`src/rtl/input_conditioner.sv`:
```
// Board-pin front end: per-bit synchroniser and debouncer for switches and keys,
// plus one-cycle press/release strobes derived from the debounced key levels.
module input_conditioner #(
  parameter int N_SW            = 10,
  parameter int N_KEY           = 2,
  parameter int SYNC_STAGES     = 2,
  parameter int DEBOUNCE_CYCLES = 1_000_000
) (
  input  logic             clk,
  input  logic             reset_n,
  input  logic [N_SW-1:0]  switch,
  input  logic [N_KEY-1:0] key,
  output logic [N_SW-1:0]  switch_clean,
  output logic [N_KEY-1:0] key_clean,
  output logic [N_KEY-1:0] key_press,
  output logic [N_KEY-1:0] key_release
);

  localparam int N  = N_SW + N_KEY;
  localparam int CW = $clog2(DEBOUNCE_CYCLES + 1);

  // Keys are active-low, so their idle (reset) level is 1; switches idle at 0.
  localparam logic [N-1:0]  RST_VAL  = {{N_KEY{1'b1}}, {N_SW{1'b0}}};
  localparam logic [CW-1:0] CNT_LAST = CW'(DEBOUNCE_CYCLES - 1);

  logic [N-1:0]     sync_q [SYNC_STAGES];
  logic [N-1:0]     s;
  logic [N-1:0]     stable_q, stable_d;
  logic [CW-1:0]    cnt_q [N];
  logic [CW-1:0]    cnt_d [N];
  logic [N_KEY-1:0] press_q, press_d;
  logic [N_KEY-1:0] release_q, release_d;

  assign s = sync_q[SYNC_STAGES-1];

  always_ff @(posedge clk or negedge reset_n) begin
    if (!reset_n) begin
      for (int unsigned k = 0; k < SYNC_STAGES; k++) sync_q[k] <= RST_VAL;
      for (int unsigned i = 0; i < N; i++) cnt_q[i] <= '0;
      stable_q  <= RST_VAL;
      press_q   <= '0;
      release_q <= '0;
    end else begin
      sync_q[0] <= {key, switch};
      for (int unsigned k = 1; k < SYNC_STAGES; k++) sync_q[k] <= sync_q[k-1];
      for (int unsigned i = 0; i < N; i++) cnt_q[i] <= cnt_d[i];
      stable_q  <= stable_d;
      press_q   <= press_d;
      release_q <= release_d;
    end
  end

  // Counter runs only while the synchronised level disagrees with the stable
  // level; any agreement clears it, so a glitch never accumulates.
  always_comb begin
    stable_d = stable_q;
    for (int unsigned i = 0; i < N; i++) begin
      cnt_d[i] = '0;
      if (s[i] != stable_q[i]) begin
        if (cnt_q[i] == CNT_LAST) begin
          stable_d[i] = s[i];
        end else begin
          cnt_d[i] = cnt_q[i] + 1'b1;
        end
      end
    end
  end

  // Strobes register alongside the level, so they coincide with the new key_clean.
  always_comb begin
    press_d   = stable_q[N-1:N_SW] & ~stable_d[N-1:N_SW];
    release_d = ~stable_q[N-1:N_SW] & stable_d[N-1:N_SW];
  end

  assign switch_clean = stable_q[N_SW-1:0];
  assign key_clean    = stable_q[N-1:N_SW];
  assign key_press    = press_q;
  assign key_release  = release_q;

endmodule

```
`config.mk`:
```
export PLATFORM = ihp-sg13g2
export DESIGN_NAME = input_conditioner
export DESIGN_NICKNAME = d
export VERILOG_FILES = /design/src/rtl/input_conditioner.sv
export SDC_FILE = /design/constraint.sdc
export NUM_CORES = 1
export LEC_CHECK = 0
export BUFFER_PORTS_ARGS = -buffer_cell sg13g2_buf_2
export CAP_MARGIN = 20
export CORE_MARGIN = 20
export CORE_UTILIZATION = 40
export DETAILED_ROUTE_END_ITERATION = 7
export SLEW_MARGIN = 10
export SYNTH_ARGS = -nofsm -noshare
export SYNTH_HDL_FRONTEND = slang
export SYNTH_SLANG_ARGS = --single-unit
```
`constraint.sdc`:
```
create_clock -name clk -period 2.9 [get_ports clk]
set_input_delay 0.145 -clock clk [delete_from_list [all_inputs] [get_ports clk]]
set_output_delay 0.145 -clock clk [all_outputs]
set_load 0.03 [all_outputs]
```
==> results of run 1 <==
==> flip-flops by register name, summed over array words and instances (netlist names) <==
| register | cells |
|---|---|
| cnt_q | 240 |
| key_press | 2 |
| key_release | 2 |
| s | 12 |
| stable_q | 12 |
| sync_q | 12 |
==> placed cells by master, fill, tap and decap left out <==
master | netlist | routed
nor2b_1 | 2 | 2
mux2_1 | 10 | 10
or2_1 | 3 | 3
a21o_1 | 1 | 1
buf_16 | 0 | 40
nand2b_1 | 10 | 10
nor2_2 | 1 | 1
xnor2_1 | 127 | 127
nor3_1 | 22 | 22
and2_1 | 14 | 14
o21ai_1 | 3 | 3
xor2_1 | 111 | 111
dfrbpq_1 | 280 | 280
nor2_1 | 258 | 258
buf_2 | 4 | 30
nor4_2 | 8 | 8
dlygate4sd3_1 | 0 | 12
nand3b_1 | 10 | 10
nand3_1 | 67 | 67
nor4_1 | 44 | 44
or4_1 | 1 | 1
and4_1 | 9 | 9
a21oi_1 | 2 | 2
inv_1 | 60 | 60
buf_1 | 47 | 61
nand4_1 | 57 | 57
and3_1 | 8 | 8
nand2_1 | 87 | 87
or3_1 | 1 | 1
nor3_2 | 2 | 2
buf_8 | 3 | 9
==> cell families after synthesis <==
kind of cell           after synthesis
buffers and inverters              114
multiplexers                        10
AND/OR/NAND/NOR                    604
XOR/XNOR                           238
flip-flops                         280
AO/OA/AOI/OAI                        6
==> how the worst max path moves through the flow <==
stage	start	endpoint	cells past startpoint
3_5_place_dp	cnt_q[40]	cnt_q[53]	6
4_1_cts	cnt_q[40]	cnt_q[53]	6
2_1_floorplan	cnt_q[180]	cnt_q[198]	6
3_3_place_gp	cnt_q[40]	cnt_q[53]	6
5_1_grt	cnt_q[141]	cnt_q[156]	5
6_report	cnt_q[40]	cnt_q[53]	6
==> worst reg2reg max path, stage by stage, from the launching register on <==
cell and delay, ns:
dfrbpq_1 0.23, nand4_1 0.28, nor4_1 0.43, buf_1 0.21
nand3_1 0.11, xor2_1 0.11, nor2_1 0.06
==> layer usage <==
| metal | up-vias | global-route usage (%) |
|---|---|---|
| Metal4 | 0 | 0 |
| Metal1 | 4524 | - |
| Metal2 | 3576 | 11.53 |
| Metal3 | 31 | 8.029 |
| Metal5 | - | 0 |
==> metrics by stage <==
| stage | setup WS, ns | hold WS, ns | instance area (µm²) | cells |
|---|---|---|---|---|
| floorplan | 1.704 | 0.1772 | 23460 | 1252 |
| global placement | 1.400 | 0.1843 | 23730 | 1289 |
| detailed placement | 1.363 | 0.1842 | 23730 | 1289 |
| CTS | 1.356 | 0.03815 | 25950 | 1350 |
| global route | 1.182 | 0.03337 | 25950 | 1350 |
| finish | 1.345 | 0.06664 | 25950 | 1350 |
==> area by class of cell <==
type	count	area share (%)
flip-flops and latches	280	52.85
multi-input cells	858	34.57
clock buffers	49	7.809
repair buffers	103	3.510
inverters	60	1.258
==> power groups by stage <==
stage | registers, mW | logic [mW] | clock network (mW)
finish | 5.31 | 0.148 | 3.33
global route | 5.32 | 0.169 | 3.52
CTS | 5.31 | 0.153 | 3.39
detailed placement | 5.36 | 0.142 | 0
global placement | 5.35 | 0.141 | 0
floorplan | 5.35 | 0.0704 | 0
==> results.cfg, run 1 <==
[sta]
fin_crit_ns = 1.555
final_max_slew_viol_count = 0
fin_worst_skew_ns = 0.005977
setup_viol = 0
relSlewSlack_pct = 83.40
rsz0062_at_grt = no
tns_ns = 0
timing_hold_violations_final = 0
worstMarginPinSlew_ns = 0.4163
fmax_mhz = 643.0
fin_crit_sh_pct = 53.63
drv_fanout = 0

[yosys]
yosys-mux-area-fraction_pct = 0.7733
synthMostInstantiatedCell = dfrbpq_1
synth_compound_area_share_pct = 0.2474
synth_common_cells = 280 x dfrbpq_1, 258 x nor2_1, 127 x xnor2_1
synthFlopType = dfrbpq_1
synth-simple-area-share_pct = 22.49
syn_avg_cell_area_um2 = 18.74
synth.distinct_cells = 29
yosys.area.top_type = dfrbpq_1
syn_inst = 1252
yosysTopAreaCellShare_pct = 58.46
yosysWarnings = 1
synth_area_leaders = dfrbpq_1 58%, nor2_1 8.0%, xnor2_1 7.9%
synth_seq_area_share_pct = 58.46
synth_xor_area_share_pct = 14.72
syn_nets = 1266
syn_area_um2 = 23460
synth_comb_area_leader = simple AND/OR/NAND/NOR gates
ys_ff_latch = 280

[detailed_routing]
metal2Wirelength_um = 15910
metal3_length_um = 12630
wl_per_cell_um = 21.25
ant_nets = 0
metal4_length_um = 138
post-route-drc-count = 0
firstDrtPassIters = 4
drt-total-wl_um = 28690
drt-initial-drc-count = 298
post_drt_via_cell_ratio = 6.023
num_vias = 8131
highest_layer = Metal4

[worst_setup_path]
timing.rr.end = cnt_q[53]
critical_path.cell_chain = nand4_1 > nor4_1 > buf_1 > nand3_1 > xor2_1 > nor2_1
required_ns = 3.08
crit_path_end_kind = flop
path_max_fanout = 5
path_class = flop to flop
critPathSlowestCell = nor4_1
crit_family = simple AND/OR/NAND/NOR gates
r2r_setup_slack_ns = 1.34
crit_buf_inv = 1
timing.rr.start = cnt_q[40]
cpPeakStageDelay_ns = 0.43
reg2reg_depth = 6
crit_arrival_ns = 1.73
startpoint_type = flop

[power_and_ir_drop]
switching_power_mw = 1.230
p_seq_share_pct = 60.5
internal-power_mw = 7.556
power_mw = 8.788
power_leakage_nw = 2120
power_density_nw_per_um2 = 338.6
vdd_drop_max_uv = 5302
comb_power_share_pct = 1.7
p_sw_share_pct = 14.00
power_frac_clock_pct = 37.9

[global_routing]
grt_max_degree = 9
grt_usage_pct = 4.803
grt_pass1_wl_um = 49460
grt-ovfl-total = 0
grt_pass1_vias = 8773
antenna_found_initial = 0

[final_layout]
n_antenna_cell = 0
final_core_util_pct = 45.05
regArea_um2 = 13720
multiInputGateArea_um2 = 8972
syn2layout_area_growth_pct = 10.61
fillers = 3311
drive_gt1_share_pct = 6.667
num-nets-final = 1361

[floorplanning]
dieWidth_um = 282.2
die_area_um2 = 79630
row_count = 63
initial_core_util_pct = 40.73
io_pins = 30
coreArea_um2 = 57610
tap_cells = 0
die_h_um = 282.2

[clock_tree]
numCtsBuffers = 44
postCtsSetupBuffers = 0
cts_root_buf = buf_8
clk_pin_slew_ns = 0.03
insertion_delay_ns = 0.31
numClockSinks = 280
cts_tree = built
clock_path_buffers = 3
cts_hold_buf = 12
cts-resized-gates = 0
htreeDepth = 3

[job]
maxCapViolCount = 0

[placed_design]
place_hpwl_um = 20410
routabilityCongestion = 0.4756
io_buffers = 29

[outcome]
outcome = finished, final reports clean

[worst_hold_path]
worstHoldPathType = input port to async pin
(Power assumes the default switching activity.)
==> run 2, diff against run 1 <==
--- a/config.mk
+++ b/config.mk
@@ -5,6 +5,7 @@
 export SDC_FILE = /design/constraint.sdc
 export NUM_CORES = 1
 export LEC_CHECK = 0
+export ABC_AREA = 1
 export BUFFER_PORTS_ARGS = -buffer_cell sg13g2_buf_2
 export CAP_MARGIN = 20
 export CORE_MARGIN = 20
==> constraint.sdc (replaced) <==
create_clock -name clk -period 1.6 [get_ports clk]
set_input_delay 0.08 -clock clk [delete_from_list [all_inputs] [get_ports clk]]
set_output_delay 0.08 -clock clk [all_outputs]
set_load 0.03 [all_outputs]
==> results.cfg, run 2 <==
[detailed_routing]
firstDrtPassIters = 4
drt-total-wl_um = 31990
metal3_length_um = 13490
ant_nets = 0
post-route-drc-count = 0
num_vias = 9471
metal4_length_um = 765
metal2Wirelength_um = 17730
drt-initial-drc-count = 318
post_drt_via_cell_ratio = 5.668
wl_per_cell_um = 19.14

[final_layout]
syn2layout_area_growth_pct = 19.95
regArea_um2 = 13760
drive_gt1_share_pct = 14.72
largest_reg_flops = 240
num-nets-final = 1682
multiInputGateArea_um2 = 7809
layout_commonest_cell = nor2_1
regMostFlops = cnt_q
fillers = 3111
final_area_um2 = 27080
n_antenna_cell = 0
final_cell_mix = 257 x nor2_1, 255 x dfrbpq_1, 226 x buf_1

[yosys]
yosysWarnings = 1
syn_avg_cell_area_um2 = 16.69
syn_area_um2 = 22580
synth.distinct_cells = 24
synth_common_cells = 280 x dfrbpq_1, 270 x nor2_1, 223 x inv_1
synth_area_leaders = dfrbpq_1 61%, nor2_1 8.7%, nor3_1 8.1%
synth_seq_area_share_pct = 60.76
synthFlopType = dfrbpq_1
syn_nets = 1367
yosysTopAreaCellShare_pct = 60.76
syn_inst = 1353
yosys.area.top_type = dfrbpq_1
ys_ff_latch = 280
synthMostInstantiatedCell = dfrbpq_1

[worst_setup_path]
critical_path.cell_chain = nand3_1 > buf_1 > nor2b_2 > nand2_2 > nor2b_2 > nand2_2 > nor2b_2 > nand2_2 > nor2b_2 > nand2_2 > nor3_2 > nand2_2 > nor3_2 > buf_1 > o21ai_1 > nor2_1
crit_top_cell = nand2_2
path_max_fanout = 7
crit_buf_inv = 2
critPathSlowestCell = dfrbpq_1
timing.rr.end = cnt_q[236]
crit_arrival_ns = 1.88
r2r_setup_slack_ns = -0.10
timing.rr.start = cnt_q[222]
reg2reg_depth = 16
cpPeakStageDelay_ns = 0.19
crit_path_end_kind = flop
required_ns = 1.78
path_class = flop to flop
crit_family = simple AND/OR/NAND/NOR gates
startpoint_type = flop

[clock_tree]
htreeDepth = 3
numClockSinks = 280
clk_pin_slew_ns = 0.03
insertion_delay_ns = 0.32
cts_tree = built
cts_root_buf = buf_8
clock_path_buffers = 3
numCtsBuffers = 44

[floorplanning]
row_count = 62
coreArea_um2 = 55570
io_pins = 30
dieWidth_um = 277.6
die_area_um2 = 77050
initial_core_util_pct = 40.63
tap_cells = 0
die_h_um = 277.6

[sta]
setup_viol = 7
fin_crit_ns = 1.702
fin_crit_sh_pct = 106.4
tns_ns = -0.5157
relSlewSlack_pct = 86.85
drv_fanout = 0
final_max_slew_viol_count = 0
worstMarginPinSlew_ns = 0.3297
fin_worst_skew_ns = 0.01561
fmax_mhz = 587.6
setup_ws_ns = -0.1017
timing_hold_violations_final = 0
rsz0062_at_grt = yes
hold-worst-slack_ns = 0.1488

[global_routing]
grt_max_degree = 9
grt_usage_pct = 5.249
antenna_found_initial = 0
grt_pass1_vias = 9404
grt_pass1_wl_um = 51500
grt-ovfl-total = 0

[outcome]
violations = setup timing
outcome = finished with violations

[placed_design]
routabilityCongestion = 0.4664
dp_worst_setup_slack_ns = -0.08171
place_hpwl_um = 21450
post_dp_cell_area_um2 = 23720
io_buffers = 29

[power_and_ir_drop]
vdd_drop_max_uv = 10620
power_density_nw_per_um2 = 589.9
power_leakage_nw = 1935

[job]
maxCapViolCount = 0

[worst_hold_path]
worstHoldPathType = input port to async pin
-- run 2: cell count changes after synthesis, sizes merged, moves of 13 or more --
cell	previous run	this run
xor2	111	10
nand2	87	120
xnor2	127	4
nor2b	2	16
inv	60	223
nor2	259	272
buf	54	13
nand4	57	24
nor4	52	16
nand3	67	46
nor3	24	244
a21oi	2	23
-- run 2: worst max path at each step --
stage / startpoint / to / slack (ns) / depth (start not counted)
floorplan: cnt_q[0] / cnt_q[17] / 0.04 / 15
global placement: cnt_q[0] / cnt_q[17] / -0.007 / 15
detailed placement: cnt_q[0] / cnt_q[17] / -0.08 / 15
CTS: cnt_q[1] / cnt_q[17] / -0.007 / 16
global route: cnt_q[222] / cnt_q[236] / -0.24 / 16
finish: cnt_q[222] / cnt_q[236] / -0.10 / 16
-- run 2: timing repair --
item,4_1_cts,5_1_grt
endpoints found under the hold margin,12,0
resized for setup,3,88
endpoints found under the setup margin,9,58
hold buffers,12,0
setup buffers,28,88
pin swaps,7,68
-- run 2: layer usage --
metal / GRT usage [%] / part of all wire, % / vias to the layer above
Metal4: 0 / 2.4 / 0
Metal1: - / - / 5217
Metal5: 0 / 0 / -
Metal3: 8.665 / 42 / 124
Metal2: 12.74 / 55 / 4130
-- run 2: worst register-to-register path, stage delays in order (launching register included) --
cell and delay, ns:
dfrbpq_1 0.19, nand3_1 0.14, buf_1 0.11, nor2b_2 0.07, nand2_2 0.07, nor2b_2 0.07
nand2_2 0.06, nor2b_2 0.07, nand2_2 0.06, nor2b_2 0.06, nand2_2 0.07, nor3_2 0.12
nand2_2 0.09, nor3_2 0.16, buf_1 0.11, o21ai_1 0.06, nor2_1 0.06
-- run 2: cells by family (layout without fill, tap and decap cells) --
family | Yosys count | after routing | share of synthesized area [%]
compound gates | 37 | 37 | 1.487
xor+xnor | 14 | 14 | 0.9001
buf+inv | 236 | 554 | 5.794
flops | 280 | 280 | 60.76
mux | 10 | 10 | 0.8037
simple gates | 776 | 776 | 30.26
-- run 2: cell type report --
type                       instances  share of cell area (%)
sequential                       280                   50.82
clock buffer                      49                   7.484
multi-input combinational        837                   28.84
timing repair buffer             282                   8.361
inverter                         223                   4.502
-- run 2: where the power goes --
part / switching [mW] / internal, mW
logic: 0.206 / 0.104
registers: 0.0321 / 9.57
clock network: 2.03 / 4.03
-- run 2: metrics by stage --
step | std cells | total power, mW | utilization [%]
final | 1671 | 15.98 | 48.73
after global routing | 1671 | 16.37 | 48.73
after CTS | 1588 | 16.05 | 47.07
after detailed placement | 1499 | 9.930 | 42.69
after global placement | 1499 | 9.924 | 42.69
after floorplan | 1353 | 9.760 | -
==> run 3, diff against run 2 <==
--- a/config.mk
+++ b/config.mk
@@ -11,6 +11,7 @@
 export CORE_MARGIN = 20
 export CORE_UTILIZATION = 40
 export DETAILED_ROUTE_END_ITERATION = 7
+export RECOVER_POWER = 50
 export SLEW_MARGIN = 10
 export SYNTH_ARGS = -nofsm -noshare
 export SYNTH_HDL_FRONTEND = slang
==> results.cfg, run 3 (same netlist as run 2, synthesis figures left out) <==
[global_routing]
use_metal3_pct = 8.665
grt_pass1_vias = 9404
grtUsagemetal4_pct = 0
gr-usage-metal2_pct = 12.74
antenna_found_initial = 0
grt_busiest_layer = Metal2
grt_pass1_wl_um = 51500
grt_usage_pct = 5.249
grt-ovfl-total = 0
grt_max_degree = 9

[final_layout]
fillers = 3114
drive_gt1_share_pct = 14.42
regMostFlops = cnt_q
largest_reg_flops = 240
final_area_um2 = 27040
layout_commonest_cell = nor2_1
final_cell_mix = 257 x nor2_1, 255 x dfrbpq_1, 231 x buf_1
fin_cells = 1671
num-nets-final = 1682
final_core_util_pct = 48.66
n_antenna_cell = 0
syn2layout_area_growth_pct = 19.79

[worst_setup_path]
crit_path_end_kind = flop
path_max_fanout = 7
crit_arrival_ns = 1.88
critPathLaunch = cnt_q[222]
crit_top_cell = nand2_2
timing.rr.start = cnt_q[222]
required_ns = 1.78
path_class = flop to flop
critical_path.cell_chain = nand3_1 > buf_1 > nor2b_2 > nand2_2 > nor2b_2 > nand2_2 > nor2b_2 > nand2_2 > nor2b_2 > nand2_2 > nor3_2 > nand2_2 > nor3_2 > buf_1 > o21ai_1 > nor2_1
critPathSlowestCell = dfrbpq_1
startpoint_type = flop
cpPeakStageDelay_ns = 0.19

[clock_tree]
cts_root_buf = buf_8
insertion_delay_ns = 0.32
clk_pin_slew_ns = 0.02
numClockSinks = 280
numCtsBuffers = 44
cts_tree = built
htreeDepth = 3
clock_path_buffers = 3

[sta]
drv_fanout = 0
fin_crit_sh_pct = 106.4
fin_worst_skew_ns = 0.01595
relSlewSlack_pct = 86.85
timing_hold_violations_final = 0
setup_ws_ns = -0.1018
hold-worst-slack_ns = 0.1903
tns_ns = -0.5161
setup_viol = 7
rsz0062_at_grt = yes
fmax_mhz = 587.6
fin_crit_ns = 1.702
worstMarginPinSlew_ns = 0.3297
final_max_slew_viol_count = 0

[detailed_routing]
drt-initial-drc-count = 317
wl_per_cell_um = 19.13
drt-total-wl_um = 31970
metal2Wirelength_um = 17700
metal3_length_um = 13490
post_drt_via_cell_ratio = 5.676
metal4_length_um = 775
ant_nets = 0
firstDrtPassIters = 4
post-route-drc-count = 0
num_vias = 9484

[placed_design]
placed_cells = 1499
post_dp_cell_area_um2 = 23720
place_hpwl_um = 21450
routabilityCongestion = 0.4664
io_buffers = 29

[floorplanning]
coreArea_um2 = 55570
row_count = 62
initial_core_util_pct = 40.63
tap_cells = 0
die_area_um2 = 77050
dieWidth_um = 277.6
io_pins = 30
die_h_um = 277.6

[worst_hold_path]
worstHoldStart = sync_q[17]
worstHoldPathType = flop to flop

[job]
maxCapViolCount = 0

[power_and_ir_drop]
power_density_nw_per_um2 = 590.5
vdd_drop_max_uv = 10620
power_leakage_nw = 1936

[outcome]
violations = setup timing
outcome = finished with violations
run 3: layer usage:
metal | up-vias | share of wire (%)
Metal1 | 5218 | -
Metal5 | - | 0
Metal4 | 0 | 2.4
Metal3 | 124 | 42
Metal2 | 4142 | 55
run 3: repair_timing:
| action | in CTS | in global routing |
|---|---|---|
| setup endpoints to repair | 9 | 58 |
| hold buffers | 12 | 0 |
| pin swaps | 7 | 68 |
| resized for setup | 3 | 88 |
| endpoints found under the hold margin | 12 | 0 |
| setup buffers | 28 | 88 |
run 3: path summary, 6_finish.rpt:
path	slack (ns)	cells after the start	end
setup / recovery	-0.10	16	cnt_q[236]
hold / removal	0.19	0	s[5]
setup reg to reg	-0.10	16	cnt_q[236]
hold reg to reg	0.19	0	s[5]
max in group asynchronous	0.81	4	stable_q[9]
min in group asynchronous	0.20	2	cnt_q[18]
run 3: cell type report:
class                   count  area, µm²  share of cell area [%]
inverters                 223       1219                   4.509
multi-input cells         837       7809                   28.88
flip-flops and latches    280      13760                   50.89
clock buffers              49       2027                   7.494
repair buffers            282       2226                   8.232
run 3: where the power goes:
part	internal, mW	switching [mW]
clock network	4.03	2.03
logic	0.0996	0.205
registers	9.57	0.0321
run 3: critical path: cells and delay by family (launching register included):
kind / cells / cell delay (ns)
buf+inv: 2 / 0.22
compound gates: 1 / 0.06
simple gates: 13 / 1.10
flops: 1 / 0.19
run 3: stage by stage:
step / setup WS (ns) / power [mW]
6_report: -0.1018 / 15.97
5_1_grt: -0.2369 / 16.36
4_1_cts: -0.006761 / 16.05
3_5_place_dp: -0.08171 / 9.930
3_3_place_gp: -0.007384 / 9.924
2_1_floorplan: 0.03710 / 9.760
